<file path="config.mk">
export PLATFORM = asap7
export DESIGN_NAME = ext_trigger_out_flat
export DESIGN_NICKNAME = d
export VERILOG_FILES = /design/src/rtl/ext_trigger_out_if.sv /design/src/rtl/ext_trigger_out.sv /design/src/flat_wrapper.sv
export SDC_FILE = /design/constraint.sdc
export NUM_CORES = 1
export LEC_CHECK = 0
export ABC_CLOCK_PERIOD_IN_PS = 490
export BUFFER_PORTS_ARGS = -buffer_cell BUFx4_ASAP7_75t_R
export CAP_MARGIN = 20
export CORE_MARGIN = 0.5
export CORE_UTILIZATION = 40
export CORNER = BC
export CTS_CLUSTER_SIZE = 24
export DETAILED_ROUTE_END_ITERATION = 16
export PLACE_DENSITY = 0.74
export SLEW_MARGIN = 40
export SYNTH_ARGS = -nofsm -noshare
export SYNTH_HDL_FRONTEND = slang
export SYNTH_SLANG_ARGS = --single-unit
export TNS_END_PERCENT = 20
</file>
<file path="constraint.sdc">
# times in ps, capacitances in fF
create_clock -name clock -period 490 [get_ports clock]
set_input_delay 122.5 -clock clock [delete_from_list [all_inputs] [get_ports clock]]
set_output_delay 122.5 -clock clock [all_outputs]
set_load 1 [all_outputs]
</file>
<file path="src/rtl/ext_trigger_out_if.sv">
// Signal bundle for ext_trigger_out: S-bit ORs, per-output configuration,
// shared trigger controls and the external trigger/counter outputs.
interface ext_trigger_out_if #(
   parameter int unsigned NUM_VFATS   = 24,
   parameter int unsigned NUM_OUTPUTS = 8,
   parameter int unsigned CNT_W       = 16
);
   logic [NUM_VFATS-1:0]         active_vfats_i;
   logic [3*NUM_OUTPUTS-1:0]     sbit_mode_i;
   logic [5*NUM_OUTPUTS-1:0]     sbit_sel_i;
   logic [4*NUM_OUTPUTS-1:0]     stretch_i;
   logic [4:0]                   mult_thresh_i;
   logic [15:0]                  pulse_period_i;
   logic                         cnt_reset_i;
   logic [NUM_OUTPUTS-1:0]       ext_sbits_o;
   logic [CNT_W*NUM_OUTPUTS-1:0] ext_cnt_o;

   modport master (
      output active_vfats_i, sbit_mode_i, sbit_sel_i, stretch_i,
             mult_thresh_i, pulse_period_i, cnt_reset_i,
      input  ext_sbits_o, ext_cnt_o
   );

   modport slave (
      input  active_vfats_i, sbit_mode_i, sbit_sel_i, stretch_i,
             mult_thresh_i, pulse_period_i, cnt_reset_i,
      output ext_sbits_o, ext_cnt_o
   );
endinterface

</file>
<file path="src/rtl/ext_trigger_out.sv">
// External trigger output block: three-stage S-bit pipeline selecting a raw
// trigger per output, a shared test-pulse generator, and per-output
// non-retriggerable pulse stretchers with saturating accepted-pulse counters.
module ext_trigger_out #(
   parameter int unsigned NUM_VFATS   = 24,
   parameter int unsigned NUM_ETA     = 8,
   parameter int unsigned NUM_SECTORS = 6,
   parameter int unsigned NUM_OUTPUTS = 8,
   parameter int unsigned CNT_W       = 16
) (
   input logic              clock,
   input logic              reset_n_i,
   ext_trigger_out_if.slave bus
);
   localparam int unsigned SECT_W = NUM_VFATS / NUM_SECTORS;

   typedef enum logic {IDLE, HIGH} stretch_t;

   logic [NUM_VFATS-1:0]   ors, ors_d;
   logic [NUM_ETA-1:0]     eta, eta_nx;
   logic [NUM_SECTORS-1:0] sector, sector_nx;
   logic                   mult, mult_nx;
   logic [5:0]             pop;
   logic [31:0]            ors_ext, eta_ext, sector_ext;
   logic [15:0]            tp_cnt;
   logic                   tp_strobe;
   logic [NUM_OUTPUTS-1:0] raw, raw_nx, raw_q, rise;
   logic [2:0]             mode_k;
   logic [4:0]             sel_k;
   stretch_t               state    [NUM_OUTPUTS];
   stretch_t               state_nx [NUM_OUTPUTS];
   logic [3:0]             dn       [NUM_OUTPUTS];
   logic [3:0]             dn_nx    [NUM_OUTPUTS];
   logic [CNT_W-1:0]       cnt      [NUM_OUTPUTS];
   logic [CNT_W-1:0]       cnt_nx   [NUM_OUTPUTS];
   logic [NUM_OUTPUTS-1:0]       sbits_v;
   logic [CNT_W*NUM_OUTPUTS-1:0] cnt_v;

   // Eta/sector reductions and multiplicity of the registered ORs.
   always_comb begin
      eta_nx    = '0;
      sector_nx = '0;
      pop       = '0;
      for (int unsigned i = 0; i < NUM_VFATS; i++) begin
         eta_nx[i % NUM_ETA]   = eta_nx[i % NUM_ETA] | ors[i];
         sector_nx[i / SECT_W] = sector_nx[i / SECT_W] | ors[i];
         pop = pop + 6'(ors[i]);
      end
      mult_nx = (bus.mult_thresh_i != '0) && ({1'b0, bus.mult_thresh_i} <= pop);
   end

   // Zero-extended to 32 so any 5-bit select beyond the real width reads 0.
   assign ors_ext    = 32'(ors_d);
   assign eta_ext    = 32'(eta);
   assign sector_ext = 32'(sector);

   assign tp_strobe = (bus.pulse_period_i != '0) && (tp_cnt == bus.pulse_period_i);

   // Per-output raw trigger source selection.
   always_comb begin
      raw_nx = '0;
      mode_k = '0;
      sel_k  = '0;
      for (int unsigned k = 0; k < NUM_OUTPUTS; k++) begin
         mode_k = bus.sbit_mode_i[3*k +: 3];
         sel_k  = bus.sbit_sel_i[5*k +: 5];
         case (mode_k)
            3'd0:    raw_nx[k] = ors_ext[sel_k];
            3'd1:    raw_nx[k] = eta_ext[sel_k];
            3'd2:    raw_nx[k] = sector_ext[sel_k];
            3'd3:    raw_nx[k] = |ors_d;
            3'd4:    raw_nx[k] = mult;
            3'd5:    raw_nx[k] = tp_strobe;
            3'd6:    raw_nx[k] = 1'b0;
            default: raw_nx[k] = 1'b1;
         endcase
      end
   end

   // Input, derived-signal and raw pipeline stages.
   always_ff @(posedge clock or negedge reset_n_i) begin
      if (!reset_n_i) begin
         ors    <= '0;
         ors_d  <= '0;
         eta    <= '0;
         sector <= '0;
         mult   <= 1'b0;
         raw    <= '0;
         raw_q  <= '0;
      end else begin
         ors    <= bus.active_vfats_i;
         ors_d  <= ors;
         eta    <= eta_nx;
         sector <= sector_nx;
         mult   <= mult_nx;
         raw    <= raw_nx;
         raw_q  <= raw;
      end
   end

   // Free-running test-pulse counter, wrapping after it matches the period.
   always_ff @(posedge clock or negedge reset_n_i) begin
      if (!reset_n_i)
         tp_cnt <= '0;
      else if ((bus.pulse_period_i == '0) || tp_strobe)
         tp_cnt <= '0;
      else
         tp_cnt <= tp_cnt + 16'd1;
   end

   assign rise = raw & ~raw_q;

   // Stretcher next state; edges arriving while HIGH are neither stretched nor counted.
   always_comb begin
      for (int unsigned k = 0; k < NUM_OUTPUTS; k++) begin
         state_nx[k] = state[k];
         dn_nx[k]    = dn[k];
         cnt_nx[k]   = cnt[k];
         case (state[k])
            IDLE: begin
               if (rise[k]) begin
                  state_nx[k] = HIGH;
                  dn_nx[k]    = bus.stretch_i[4*k +: 4];
                  if (cnt[k] != '1)
                     cnt_nx[k] = cnt[k] + CNT_W'(1);
               end
            end
            default: begin
               if (dn[k] == '0)
                  state_nx[k] = IDLE;
               else
                  dn_nx[k] = dn[k] - 4'd1;
            end
         endcase
         if (bus.cnt_reset_i)
            cnt_nx[k] = '0;
      end
   end

   // Stretcher state, down-counter and accepted-pulse counter registers.
   always_ff @(posedge clock or negedge reset_n_i) begin
      if (!reset_n_i) begin
         for (int unsigned k = 0; k < NUM_OUTPUTS; k++) begin
            state[k] <= IDLE;
            dn[k]    <= '0;
            cnt[k]   <= '0;
         end
      end else begin
         for (int unsigned k = 0; k < NUM_OUTPUTS; k++) begin
            state[k] <= state_nx[k];
            dn[k]    <= dn_nx[k];
            cnt[k]   <= cnt_nx[k];
         end
      end
   end

   // Outputs come straight from the stretcher and counter registers.
   always_comb begin
      sbits_v = '0;
      cnt_v   = '0;
      for (int unsigned k = 0; k < NUM_OUTPUTS; k++) begin
         sbits_v[k]              = (state[k] == HIGH);
         cnt_v[CNT_W*k +: CNT_W] = cnt[k];
      end
   end

   assign bus.ext_sbits_o = sbits_v;
   assign bus.ext_cnt_o   = cnt_v;
endmodule

</file>
<file path="src/flat_wrapper.sv">
// flat-port wrapper written by rule: the top's interface ports become plain ports
module ext_trigger_out_flat 
#(
   parameter int unsigned NUM_VFATS   = 24,
   parameter int unsigned NUM_ETA     = 8,
   parameter int unsigned NUM_SECTORS = 6,
   parameter int unsigned NUM_OUTPUTS = 8,
   parameter int unsigned CNT_W       = 16
)
  (clock, reset_n_i, bus_active_vfats_i, bus_sbit_mode_i, bus_sbit_sel_i, bus_stretch_i, bus_mult_thresh_i, bus_pulse_period_i, bus_cnt_reset_i, bus_ext_sbits_o, bus_ext_cnt_o);
  ext_trigger_out_if #(.NUM_VFATS(NUM_VFATS), .NUM_OUTPUTS(NUM_OUTPUTS), .CNT_W(CNT_W)) bus_i ();
  input logic clock;
  input logic reset_n_i;
  input wire logic [$bits(bus_i.active_vfats_i)-1:0] bus_active_vfats_i;
  input wire logic [$bits(bus_i.sbit_mode_i)-1:0] bus_sbit_mode_i;
  input wire logic [$bits(bus_i.sbit_sel_i)-1:0] bus_sbit_sel_i;
  input wire logic [$bits(bus_i.stretch_i)-1:0] bus_stretch_i;
  input wire logic [$bits(bus_i.mult_thresh_i)-1:0] bus_mult_thresh_i;
  input wire logic [$bits(bus_i.pulse_period_i)-1:0] bus_pulse_period_i;
  input wire logic [$bits(bus_i.cnt_reset_i)-1:0] bus_cnt_reset_i;
  output wire logic [$bits(bus_i.ext_sbits_o)-1:0] bus_ext_sbits_o;
  output wire logic [$bits(bus_i.ext_cnt_o)-1:0] bus_ext_cnt_o;
  assign bus_i.active_vfats_i = bus_active_vfats_i;
  assign bus_i.sbit_mode_i = bus_sbit_mode_i;
  assign bus_i.sbit_sel_i = bus_sbit_sel_i;
  assign bus_i.stretch_i = bus_stretch_i;
  assign bus_i.mult_thresh_i = bus_mult_thresh_i;
  assign bus_i.pulse_period_i = bus_pulse_period_i;
  assign bus_i.cnt_reset_i = bus_cnt_reset_i;
  assign bus_ext_sbits_o = bus_i.ext_sbits_o;
  assign bus_ext_cnt_o = bus_i.ext_cnt_o;
  ext_trigger_out #(.NUM_VFATS(NUM_VFATS), .NUM_ETA(NUM_ETA), .NUM_SECTORS(NUM_SECTORS), .NUM_OUTPUTS(NUM_OUTPUTS), .CNT_W(CNT_W)) u_core (.clock(clock), .reset_n_i(reset_n_i), .bus(bus_i));
endmodule
</file>
# Yosys cells after proc, flatten, opt, wreduce, memory -nomap -nowiden
# Index checks and enable logic that the tools add are counted.
[word_totals]
memories = 0
word_cells = 390
out_inout_bits = 136
romBits = 0
input_bits = 144
latch_bits = 0
register_bits = 263
ramBits = 0
[classes]
n_lt_le_gt_ge = 9
n_eq_ne = 73
div_mod_pow = 0
n_addsub = 40
mux = 137
n_shift = 0
bitwise_logic = 36
reduce_logical = 63
multipliers = 0
[ops]
columns = ["operator", "count"]
rows = [
  ["$mux W16", 33],
  ["$add A16 B1 Y16 const B", 9],
  ["$add A6 B1 Y6", 22],
  ["$ne A16 B16 Y1 const B", 8],
  ["$bmux W1 S5", 24],
  ["$mux W4", 24],
  ["$eq A3 B3 Y1 const B", 24],
  ["$pmux W1 S7", 8],
  ["$eq A3 B2 Y1 const B", 16],
  ["$lt A5 B6 Y1 const B", 8],
  ["$mux W1", 48],
  ["$reduce_bool A2 Y1", 24],
  ["$or A1 B1 Y1", 34],
  ["$logic_not A4 Y1", 8],
  ["$ne A2 B2 Y1 const B", 16],
  ["$sub A4 B1 Y4 const B", 8],
  ["$eq A3 B1 Y1 const B", 8],
  ["$logic_not A3 Y1", 8],
  ["$reduce_and A3 Y1", 8],
  ["$reduce_or A24 Y1", 1],
  ["$eq A16 B16 Y1", 1],
  ["$logic_not A16 Y1", 1],
  ["$reduce_and A2 Y1", 8],
  ["$reduce_bool A16 Y1", 1],
  ["7 further kinds", 8],
]

# Longest topological paths before layout
# Gate-level depths: netlist (run 1).
[depth]
depth_word = 25
mapped_depth = 18
ltp_nobuf = 18

# Worst setup path after synthesis (run 1)
# No wires, ideal clock.
[synth_path]
path_kind = "register -> register"
from = "register u_core.ors[1]"
to = "register u_core.mult"
n_path_buf = 0
setup_ps = 15.0
path_stages_with_launch = 19
t_required_ps = 475.0
period_less_slack_ps = 507.7
arrival_time_ps = 492.7
path_slack_ps = -17.7
path_cell_list = "DFFASRHQNx1 > XNOR2x2 > FAx1 > INVx1 > FAx1 > INVx1 > FAx1 > INVx1 > FAx1 > INVx1 > FAx1 > FAx1 > INVx1 > FAx1 > OA211x2 > AO21x1 > MAJx2 > MAJx2 > OAI21x1"
[synth_between]
elab_chain_len = 25
[synth_lines]
columns = ["item", "line_no", "text"]
rows = [
  ["from (decl)", "ext_trigger_out.sv:19", "logic [NUM_VFATS-1:0] ors, ors_d;"],
  ["from (signal assigned)", "ext_trigger_out.sv:91", "ors <= bus.active_vfats_i;"],
  ["$add A1 B1 Y2", "ext_trigger_out.sv:47", "pop = pop + 6'(ors[i]);"],
  ["$add A6 B1 Y6 (22 in series)", "ext_trigger_out.sv:47", ""],
  ["$le A5 B6 Y1", "ext_trigger_out.sv:49", "mult_nx = (bus.mult_thresh_i != '0) && ({1'b0, bus.mult_thresh_i} <= pop);"],
  ["$logic_and A1 B1 Y1", "ext_trigger_out.sv:49", ""],
  ["named net u_core.mult_nx", "ext_trigger_out.sv:22", "logic mult, mult_nx;"],
  ["to (signal assigned)", "ext_trigger_out.sv:95", "mult <= mult_nx;"],
  ["to (decl)", "ext_trigger_out.sv:22", ""],
]
# The timed path passes the listed nets, and every way through them passes these cells.
# A chain may end at the register's enable or synchronous reset.

# Worst setup path in the final report (run 1)
[layout_path]
from = "register u_core.ors[0]"
to = "register u_core.mult"
# The elaborated chain is that of the path after synthesis.

==> results.json, run 1 <==
{
  "reg2reg_depth": 18,
  "rsz0062_at_grt": "yes",
  "routed_wl_microns": 6151,
  "endpoint_kind": "register",
  "vias": 19680,
  "crit_fanout": 2,
  "switching_share_pct": 36.22,
  "cts_sinks": 263,
  "fmaxAchievable_mhz": 1978,
  "cpMostUsedCell": "FAx1",
  "internal_power_w": 0.001556,
  "cts_tree": "done",
  "start_util_pct": 40.48,
  "route.m3.wl_microns": 2971,
  "die_h_microns": 25.77,
  "wire_per_inst_microns": 2.386,
  "worstSetupStartpointType": "register",
  "power_frac_comb_pct": 38.2,
  "cts_resized": 0,
  "p_sw_w": 0.0008835,
  "slowest_stage": "FAx1",
  "critPathMaxStageDelay_ps": 47,
  "violations": "negative setup slack",
  "synth.top_cell.area_share_pct": 40.62,
  "clock_power_share_pct": 26.3,
  "drt_first_pass_iters": 4,
  "synth_area_leaders": "DFFASRHQNx1, OA211x2, NAND2x1",
  "grtUsagem4_pct": 2.975,
  "ys_warn_count": 1,
  "cts.reportedPaths.clkPinSlew_ps": 15,
  "finalNonFillerCells": 2578,
  "netlist_area_sq_um": 245.4,
  "htree_levels": 1,
  "nNetsFinal": 2547,
  "async_flop_share_pct": 100.0,
  "drc_errors": 0,
  "postLayoutSetupSlackWorst_ps": -15.51,
  "gr-usage-m3_pct": 21.30,
  "boundaryPins": 280,
  "root_buffer": "BUFx8",
  "finalSetupTns_ps": -15.51,
  "setup_viol": 1,
  "min_period_over_period_pct": 103.2,
  "globalRoutem2Util_pct": 25.25,
  "p_seq_share_pct": 35.5,
  "power_leakage_nw": 155.1,
  "outcome": "complete, but fails checks",
  "r2r_end": "u_core.mult$_DFF_PN0_",
  "cp.depth": 18,
  "wl_m4_microns": 758,
  "diodes": 0,
  "grt.busiest_layer": "M2",
  "rows": 91,
  "core_area_sq_um": 606.3,
  "yosysTopAreaCell": "DFFASRHQNx1",
  "worstReg2RegStart": "u_core.ors[0]$_DFF_PN0_",
  "maxSlewViolCount": 0,
  "clk_path_buf_depth": 3,
  "nFillCells": 3003,
  "p_per_area_nw_per_um2": 8319,
  "ir_drop_v": 0.003337,
  "crit_end": "u_core.mult$_DFF_PN0_",
  "maxSlewHeadroom_pct": 58.84,
  "final_common_cell": "INVx1",
  "ant_nets": 0,
  "gp_congestion": 0.6090,
  "area_growth_syn_to_layout_pct": 19.47,
  "drive_gt1_share_pct": 28.92,
  "min_period_ps": 505.5,
  "final_cell_mix": "INVx1, BUFx4, DFFASRHQNx1, TIEHIx1, NAND2x1",
  "drv_cap": 0,
  "hold_class": "reg -> reg",
  "portBuffers": 279,
  "die_area_sq_um": 664.1,
  "chipWidth_microns": 25.77,
  "synthFlopType": "DFFASRHQNx1",
  "yosysSeqAreaShare_pct": 40.62,
  "drt_iter0_drc": 479,
  "m2_length_microns": 2103,
  "finalHoldViolations": 0,
  "post-dp-hpwl_microns": 4661,
  "place_inst": 2546,
  "crit_type": "reg -> reg",
  "grt_pass1_vias": 17720,
  "viasPerCell": 7.632,
  "synth-seq-cells": 263,
  "clock_latency_ps": 68,
  "grt_max_degree": 115,
  "cp.required_ps": 545,
  "globalRouteTotalUtil_pct": 10.81,
  "overflow": 0,
  "crit_buf_inv": 5,
  "path_cells": "XNOR2x2 -> FAx1 -> INVx1 -> FAx1 -> INVx1 -> FAx1 -> INVx1 -> FAx1 -> INVx1 -> FAx1 -> FAx1 -> INVx1 -> FAx1 -> OA211x2 -> AO21x1 -> MAJx2 -> MAJx2 -> OAI21x1",
  "yosys.cell_types.count": 39,
  "cp.arrival_ps": 560,
  "cts_made_buffers": 16,
  "holdBufCountCts": 0,
  "worst_pin_slew_ps": 131.7,
  "syn_inst": 1901,
  "syn_area_per_cell_sq_um": 0.1291,
  "r2r_setup_slack_ps": -16,
  "grt_pass1_wl_microns": 9397,
  "critical-path-top-delay-family": "adder cells",
  "crit_path_start": "u_core.ors[0]$_DFF_PN0_",
  "fin_skew_ps": 7.177
}
==> cell usage after synthesis (all sizes together), types with 2 or more instances <==
cell and instances:
XNOR2 32, INV 334, OR5 33, AO32 6, AO21 78, AOI221 3, AOI211 3, OA21 34
AO222 2, OR4 64, AND2 56, OAI21 62, AO33 3, DFFASRHQN 263, OR3 134, NAND2 197
OA211 163, AOI22 4, MAJ 6, NOR2 47, AO221 3, BUF 98, AND5 8, XOR2 20
AO22 3, FA 17, OR2 40, AND4 26, AND3 136, AOI21 21
==> per-layer routing <==
layer / vias to the layer above / share of wire, %
M1: 7134 / -
M2: 10710 / 34
M3: 1585 / 48
M4: 229 / 12
M5: 10 / 5.1
M6: 6 / 0
M7: - / 0.033
==> cell families after synthesis <==
logic type,count (synthesis),share of synthesized area [%]
and+or+nand+nor,742,27.54
buffers and inverters,432,8.917
AOI/OAI and AO/OA,388,17.77
DFF,263,40.62
xor gates and xnor gates,52,3.398
adders and majority gates,23,1.735
other,1,0.01782
==> metrics by stage <==
stage	area, sq um	worst slack [ps]	hold slack [ps]	util (%)	total power [W]
global placement	285.4	-2.267	36.75	47.07	0.001759
CTS	292.4	-21.59	37.02	48.22	0.002421
finish	293.2	-15.51	33.36	48.36	0.002439
floorplan	256.9	-2.477	34.55	-	0.001616
global route	293.2	-43.00	39.20	48.36	0.002516
detailed placement	285.4	-20.59	38.10	47.07	0.001784
==> power groups by stage <==
stage               clock network (W)  logic [W]  registers (W)
global placement                    0   0.000885       0.000874
finish                       0.000641   0.000932       0.000867
floorplan                           0   0.000803       0.000813
global route                 0.000673   0.000970       0.000874
detailed placement                  0   0.000905       0.000879
CTS                          0.000648   0.000907       0.000866
==> state kept, by name, summed over array words and instances, names as in the netlist <==
signal	cells
u_core.tp_cnt	16
u_core.sector	6
u_core.ors_d	24
u_core.bus.ext_sbits_o	8
u_core.ors	24
u_core.eta	8
u_core.bus.ext_cnt_o	128
u_core.mult	1
u_core.dn	32
u_core.raw_q	8
u_core.raw	8
==> what timing repair did <==
action                                  4_1_cts  5_1_grt
endpoints found under the setup margin        1        1
pin swaps                                     1        1
setup buffers                                 0        2
gates cloned                                  0        0
==> area by class of cell <==
cell class | instances | area, sq um | share of cell area [%]
inverters | 334 | 14.62 | 4.988
well taps | 182 | 5.307 | 1.810
repair buffers | 303 | 31.29 | 10.67
flip-flops and latches | 263 | 99.70 | 34.00
tie cells | 263 | 11.50 | 3.923
clock inverters | 6 | 1.181 | 0.4028
multi-input cells | 1205 | 123.8 | 42.22
clock buffers | 22 | 5.803 | 1.979
==> how the worst min path moves through the flow <==
stage / slack (ps) / startpoint / depth (start not counted) / endpoint
global route: 39 / u_core.raw[0]$_DFF_PN0_ / 1 / u_core.raw_q[0]$_DFF_PN0_
finish: 33 / u_core.raw[0]$_DFF_PN0_ / 1 / u_core.raw_q[0]$_DFF_PN0_
detailed placement: 38 / u_core.raw[3]$_DFF_PN0_ / 1 / u_core.raw_q[3]$_DFF_PN0_
floorplan: 35 / u_core.raw[2]$_DFF_PN0_ / 1 / u_core.raw_q[2]$_DFF_PN0_
CTS: 37 / u_core.raw[0]$_DFF_PN0_ / 1 / u_core.raw_q[0]$_DFF_PN0_
global placement: 37 / u_core.raw[3]$_DFF_PN0_ / 1 / u_core.raw_q[3]$_DFF_PN0_
Note: power is estimated with default switching activity, not from simulation.
==> run 2: changes to the inputs <==
Settings changed: ABC_CLOCK_PERIOD_IN_PS 490 to default, PLACE_DENSITY 0.74 to 0.72, SKIP_CTS_REPAIR_TIMING from default to 1.
Clock period 490 ps to 477 ps, I/O delays scaled along.
==> run 2 against run 1 <==
Effect of this change: the flow still finishes with violations (negative setup slack); register-to-register slack lost 9 ps; clock skew grew 0.21 ps; routed wire length shrank 1.5%; global-route usage shrank 0.24 points; cell area is essentially flat.
==> results.json, run 2 (synthesis results as in run 1) <==
{
  "p_per_area_nw_per_um2": 8542,
  "holdPathStages": 1,
  "area_growth_syn_to_layout_pct": 19.39,
  "finalSetupTns_ps": -24.45,
  "min_period_over_period_pct": 105.1,
  "grt_pass1_vias": 17460,
  "cts_made_buffers": 17,
  "grt_max_degree": 89,
  "cp.arrival_ps": 550,
  "routed_wl_microns": 6056,
  "postLayoutSetupSlackWorst_ps": -24.45,
  "diodes": 0,
  "overflow": 0,
  "multi_input_area_sq_um": 123.8,
  "crit_fanout": 2,
  "grt_pass1_wl_microns": 9175,
  "hold_class": "reg -> reg",
  "rsz0062_at_grt": "yes",
  "power_leakage_nw": 155.1,
  "fmaxAchievable_mhz": 1994,
  "root_buffer": "BUFx8",
  "boundaryPins": 280,
  "nNetsFinal": 2547,
  "finalHoldViolations": 0,
  "min_period_ps": 501.4,
  "outcome": "complete, but fails checks",
  "worstSetupStartpointType": "register",
  "cts_tree": "done",
  "die_area_sq_um": 664.1,
  "seq_area_sq_um": 99.70,
  "core_area_sq_um": 606.3,
  "setup_viol": 1,
  "fin_skew_ps": 7.384,
  "globalRouteTotalUtil_pct": 10.57,
  "final_common_cell": "INVx1",
  "post-dp-hpwl_microns": 4590,
  "ant_nets": 0,
  "reg2reg_depth": 18,
  "maxSlewHeadroom_pct": 56.27,
  "drt_first_pass_iters": 5,
  "endpoint_kind": "register",
  "rows": 91,
  "clock_latency_ps": 67,
  "cp.required_ps": 526,
  "drt_iter0_drc": 625,
  "wire_per_inst_microns": 2.349,
  "largest_reg_flops": 128,
  "worst_pin_slew_ps": 139.9,
  "clk_path_buf_depth": 3,
  "cts_sinks": 263,
  "m2_length_microns": 2124,
  "crit_type": "reg -> reg",
  "final_cell_mix": "INVx1, BUFx4, DFFASRHQNx1, TIEHIx1, NAND2x1",
  "viasPerCell": 7.595,
  "ir_drop_v": 0.003311,
  "route.m3.wl_microns": 2861,
  "drv_cap": 0,
  "vias": 19580,
  "dp_slack_ps": -23.96,
  "chipWidth_microns": 25.77,
  "htree_levels": 1,
  "cts.reportedPaths.clkPinSlew_ps": 15,
  "drive_gt1_share_pct": 28.92,
  "portBuffers": 279,
  "gp_congestion": 0.6058,
  "wl_m4_microns": 745,
  "nFillCells": 3030,
  "maxSlewViolCount": 0,
  "drc_errors": 0,
  "violations": "negative setup slack",
  "die_h_microns": 25.77,
  "start_util_pct": 40.48
}
run 2: changes by cell type in the layout (fill, tap and decap cells not counted):
cell / change
BUFx2: -1
CKINVDCx11: +1
INVx3: +1
BUFx12: -1
BUFx6f: -1
CKINVDCx5p33: -2
INVx5: +1
BUFx8: +2
run 2: metrics by stage:
| step | hold slack (ps) | cell area, sq um | utilization, % | power (W) | std cells |
|---|---|---|---|---|---|
| 2_1_floorplan | 34.55 | 256.9 | - | 0.001660 | 2163 |
| 3_3_place_gp | 36.59 | 285.3 | 47.05 | 0.001808 | 2545 |
| 3_5_place_dp | 37.75 | 285.3 | 47.05 | 0.001828 | 2545 |
| 4_1_cts | 37.85 | 292.2 | 48.19 | 0.002495 | 2574 |
| 5_1_grt | 39.49 | 293.0 | 48.33 | 0.002583 | 2578 |
| 6_report | 35.85 | 293.0 | 48.33 | 0.002503 | 2578 |
run 2: per-layer routing:
| layer | GRT usage (%) | up-vias |
|---|---|---|
| M1 | - | 7134 |
| M2 | 24.71 | 10770 |
| M3 | 20.60 | 1466 |
| M4 | 3.062 | 204 |
| M5 | 3.698 | 4 |
| M6 | 0 | 0 |
| M7 | 0 | - |
run 2: worst paths after layout:
check	start	end	slack (ps)
max	u_core.ors[1]$_DFF_PN0_	u_core.mult$_DFF_PN0_	-24
min	u_core.raw[0]$_DFF_PN0_	u_core.raw_q[0]$_DFF_PN0_	36
max reg2reg	u_core.ors[1]$_DFF_PN0_	u_core.mult$_DFF_PN0_	-24
min reg2reg	u_core.raw[0]$_DFF_PN0_	u_core.raw_q[0]$_DFF_PN0_	36
max in group asynchronous	reset_n_i	u_core.ors[18]$_DFF_PN0_	292
min in group asynchronous	reset_n_i	u_core.bus.ext_cnt_o[7]$_DFFE_PN0P_	53
run 2: critical path, cell delays in order, from the launching register on:
cell         delay, ps
DFFASRHQNx1         45
XNOR2x2             29
FAx1                32
INVx1               14
FAx1                30
INVx1               14
FAx1                39
INVx1               14
FAx1                30
INVx1               15
FAx1                50
FAx1                23
INVx1               17
FAx1                42
OA211x2             27
AO21x1              16
MAJx2               18
MAJx2               19
OAI21x1              8
run 2: report_power, final:
group          switching (W)  internal (W)  total (W)
clock               0.000312      0.000353   0.000665
combinational       0.000435      0.000513   0.000948
sequential          0.000158      0.000731   0.000889
total               0.000905       0.00160    0.00250
run 2: layout make-up:
class / count / share of cell area, %
multi-input combinational: 1205 / 42.25
sequential: 263 / 34.02
timing repair buffer: 302 / 10.63
inverter: 334 / 4.991
tie: 263 / 3.926
clock buffer: 22 / 1.995
tap: 182 / 1.811
clock inverter: 7 / 0.3732
==> run 3: changes to the inputs <==
Settings changed: CELL_PAD_IN_SITES_DETAIL_PLACEMENT from default to 0, CELL_PAD_IN_SITES_GLOBAL_PLACEMENT from default to 1, PLACE_DENSITY 0.72 to 0.84.
==> run 3 against run 2 <==
Effect of this change: combinational power barely moved; the flow still finishes with violations (negative setup slack); count of clock-buffer cells in the layout rose by 2; via count fell by 0.47%; total power fell by 0.22%; cell area barely moved; largest cell class unchanged.
==> results.json, run 3 (synthesis results as in run 1) <==
{
  "endpoint_kind": "register",
  "start_util_pct": 40.48,
  "die_area_sq_um": 664.1,
  "path_cells": "FAx1 -> FAx1 -> FAx1 -> INVx1 -> FAx1 -> INVx1 -> FAx1 -> FAx1 -> INVx1 -> FAx1 -> OA211x2 -> AO21x1 -> MAJx2 -> MAJx2 -> OAI21x1",
  "cp.arrival_ps": 559,
  "fmaxAchievable_mhz": 1976,
  "crit_type": "reg -> reg",
  "cts_made_buffers": 16,
  "ir_drop_v": 0.003234,
  "finalSetupTns_ps": -29.05,
  "largest_reg_flops": 128,
  "drv_cap": 0,
  "violations": "negative setup slack",
  "slowest_stage": "FAx1",
  "cpMostUsedCell": "FAx1",
  "postLayoutSetupSlackWorst_ps": -29.05,
  "overflow": 0,
  "worst_pin_slew_ps": 100.8,
  "finalHoldViolations": 0,
  "routed_wl_microns": 6126,
  "portBuffers": 279,
  "crit_buf_inv": 3,
  "min_period_over_period_pct": 106.1,
  "drt_first_pass_iters": 4,
  "dpl_cell_area_sq_um": 285.9,
  "drive_gt1_share_pct": 28.86,
  "clk_path_buf_depth": 3,
  "cts_sinks": 263,
  "drc_errors": 0,
  "ant_nets": 0,
  "grt_pass1_wl_microns": 9286,
  "chipWidth_microns": 25.77,
  "outcome": "complete, but fails checks",
  "root_buffer": "BUFx8",
  "power.total_w": 0.002497,
  "crit_fanout": 2,
  "wire_per_inst_microns": 2.378,
  "grt_max_degree": 65,
  "diodes": 0,
  "area_growth_syn_to_layout_pct": 19.37,
  "die_h_microns": 25.77,
  "boundaryPins": 280,
  "clock_latency_ps": 69,
  "hold_class": "reg -> reg",
  "critical-path-top-delay-family": "adder cells",
  "nNetsFinal": 2546,
  "viasPerCell": 7.565,
  "vias": 19490,
  "final_cell_area_sq_um": 293.0,
  "final_cell_mix": "INVx1, BUFx4, DFFASRHQNx1, TIEHIx1, NAND2x1",
  "critPathMaxStageDelay_ps": 53,
  "rsz0062_at_grt": "yes",
  "htree_levels": 1,
  "final_common_cell": "INVx1",
  "power_leakage_nw": 155.1,
  "min_period_ps": 506.1,
  "maxSlewViolCount": 0,
  "nFillCells": 3104,
  "p_per_area_nw_per_um2": 8524,
  "cp.required_ps": 530,
  "grt_pass1_vias": 17490,
  "gp_congestion": 0.5997,
  "maxSlewHeadroom_pct": 68.50,
  "drt_iter0_drc": 531,
  "fin_skew_ps": 7.926,
  "setup_viol": 1,
  "core_area_sq_um": 606.3,
  "cts.reportedPaths.clkPinSlew_ps": 14,
  "cts_tree": "done",
  "rows": 91,
  "post-dp-hpwl_microns": 4676,
  "worstSetupStartpointType": "register",
  "globalRouteTotalUtil_pct": 10.72
}
run 3: cell types whose count changed in the layout (fill, tap and decap cells not counted), moves of 2 or more:
cell          delta
BUFx2            +2
INVx3            -4
BUFx12           +2
CKINVDCx5p33     +2
BUFx8            -2
run 3: final timing paths:
path                                     startpoint                         end  slack [ps]  cells past startpoint
hold / removal              u_core.raw[0]$_DFF_PN0_   u_core.raw_q[0]$_DFF_PN0_          38                      1
setup reg to reg           u_core.ors[14]$_DFF_PN0_       u_core.mult$_DFF_PN0_         -29                     15
min in group asynchronous                 reset_n_i    u_core.dn[9]$_DFFE_PN0P_          50                      1
hold reg to reg             u_core.raw[0]$_DFF_PN0_   u_core.raw_q[0]$_DFF_PN0_          38                      1
max in group asynchronous                 reset_n_i  u_core.tp_cnt[2]$_DFF_PN0_         304                      4
setup / recovery           u_core.ors[14]$_DFF_PN0_       u_core.mult$_DFF_PN0_         -29                     15
run 3: stage by stage:
stage | setup slack, ps | hold slack [ps] | utilization (%) | std cells
finish | -29.05 | 38.29 | 48.32 | 2576
global route | -47.14 | 38.94 | 48.32 | 2576
CTS | -34.21 | 36.45 | 48.27 | 2573
detailed placement | -23.48 | 39.35 | 47.15 | 2546
global placement | -14.00 | 37.63 | 47.04 | 2544
floorplan | -15.48 | 34.55 | - | 2163
run 3: layout make-up:
type | instances | area, sq um | share of cell area (%)
inverters | 334 | 14.62 | 4.992
clock buffers | 24 | 6.109 | 2.085
well taps | 182 | 5.307 | 1.811
tie cells | 263 | 11.50 | 3.927
flip-flops and latches | 263 | 99.70 | 34.03
multi-input cells | 1205 | 123.8 | 42.26
repair buffers | 302 | 31.20 | 10.65
clock inverters | 3 | 0.7290 | 0.2488
run 3: metal layers:
metal	part of all wire (%)	wire, microns	track usage (%)	vias to the layer above
M1	-	-	-	7131
M4	11	649	3.114	222
M2	36	2221	24.86	10730
M7	0	0	0	-
M5	4.4	272	2.967	2
M6	0	0	0	0
M3	49	2982	21.64	1401
run 3: where the power goes:
part | switching (W) | leakage (nW) | total (W) | internal (W)
sequential | 0.000161 | 28.7 | 0.000892 | 0.000732
combinational | 0.000432 | 120 | 0.000946 | 0.000513
clock | 0.000298 | 6.24 | 0.000659 | 0.000361
total | 0.000892 | 155 | 0.00250 | 0.00161
run 3: worst register-to-register path: cells and delay by family, from the launching register on:
| kind | cells | stage delay [ps] |
|---|---|---|
| buffers and inverters | 3 | 45 |
| adders and majority gates | 9 | 344 |
| DFF | 1 | 50 |
| AOI/OAI and AO/OA | 3 | 51 |
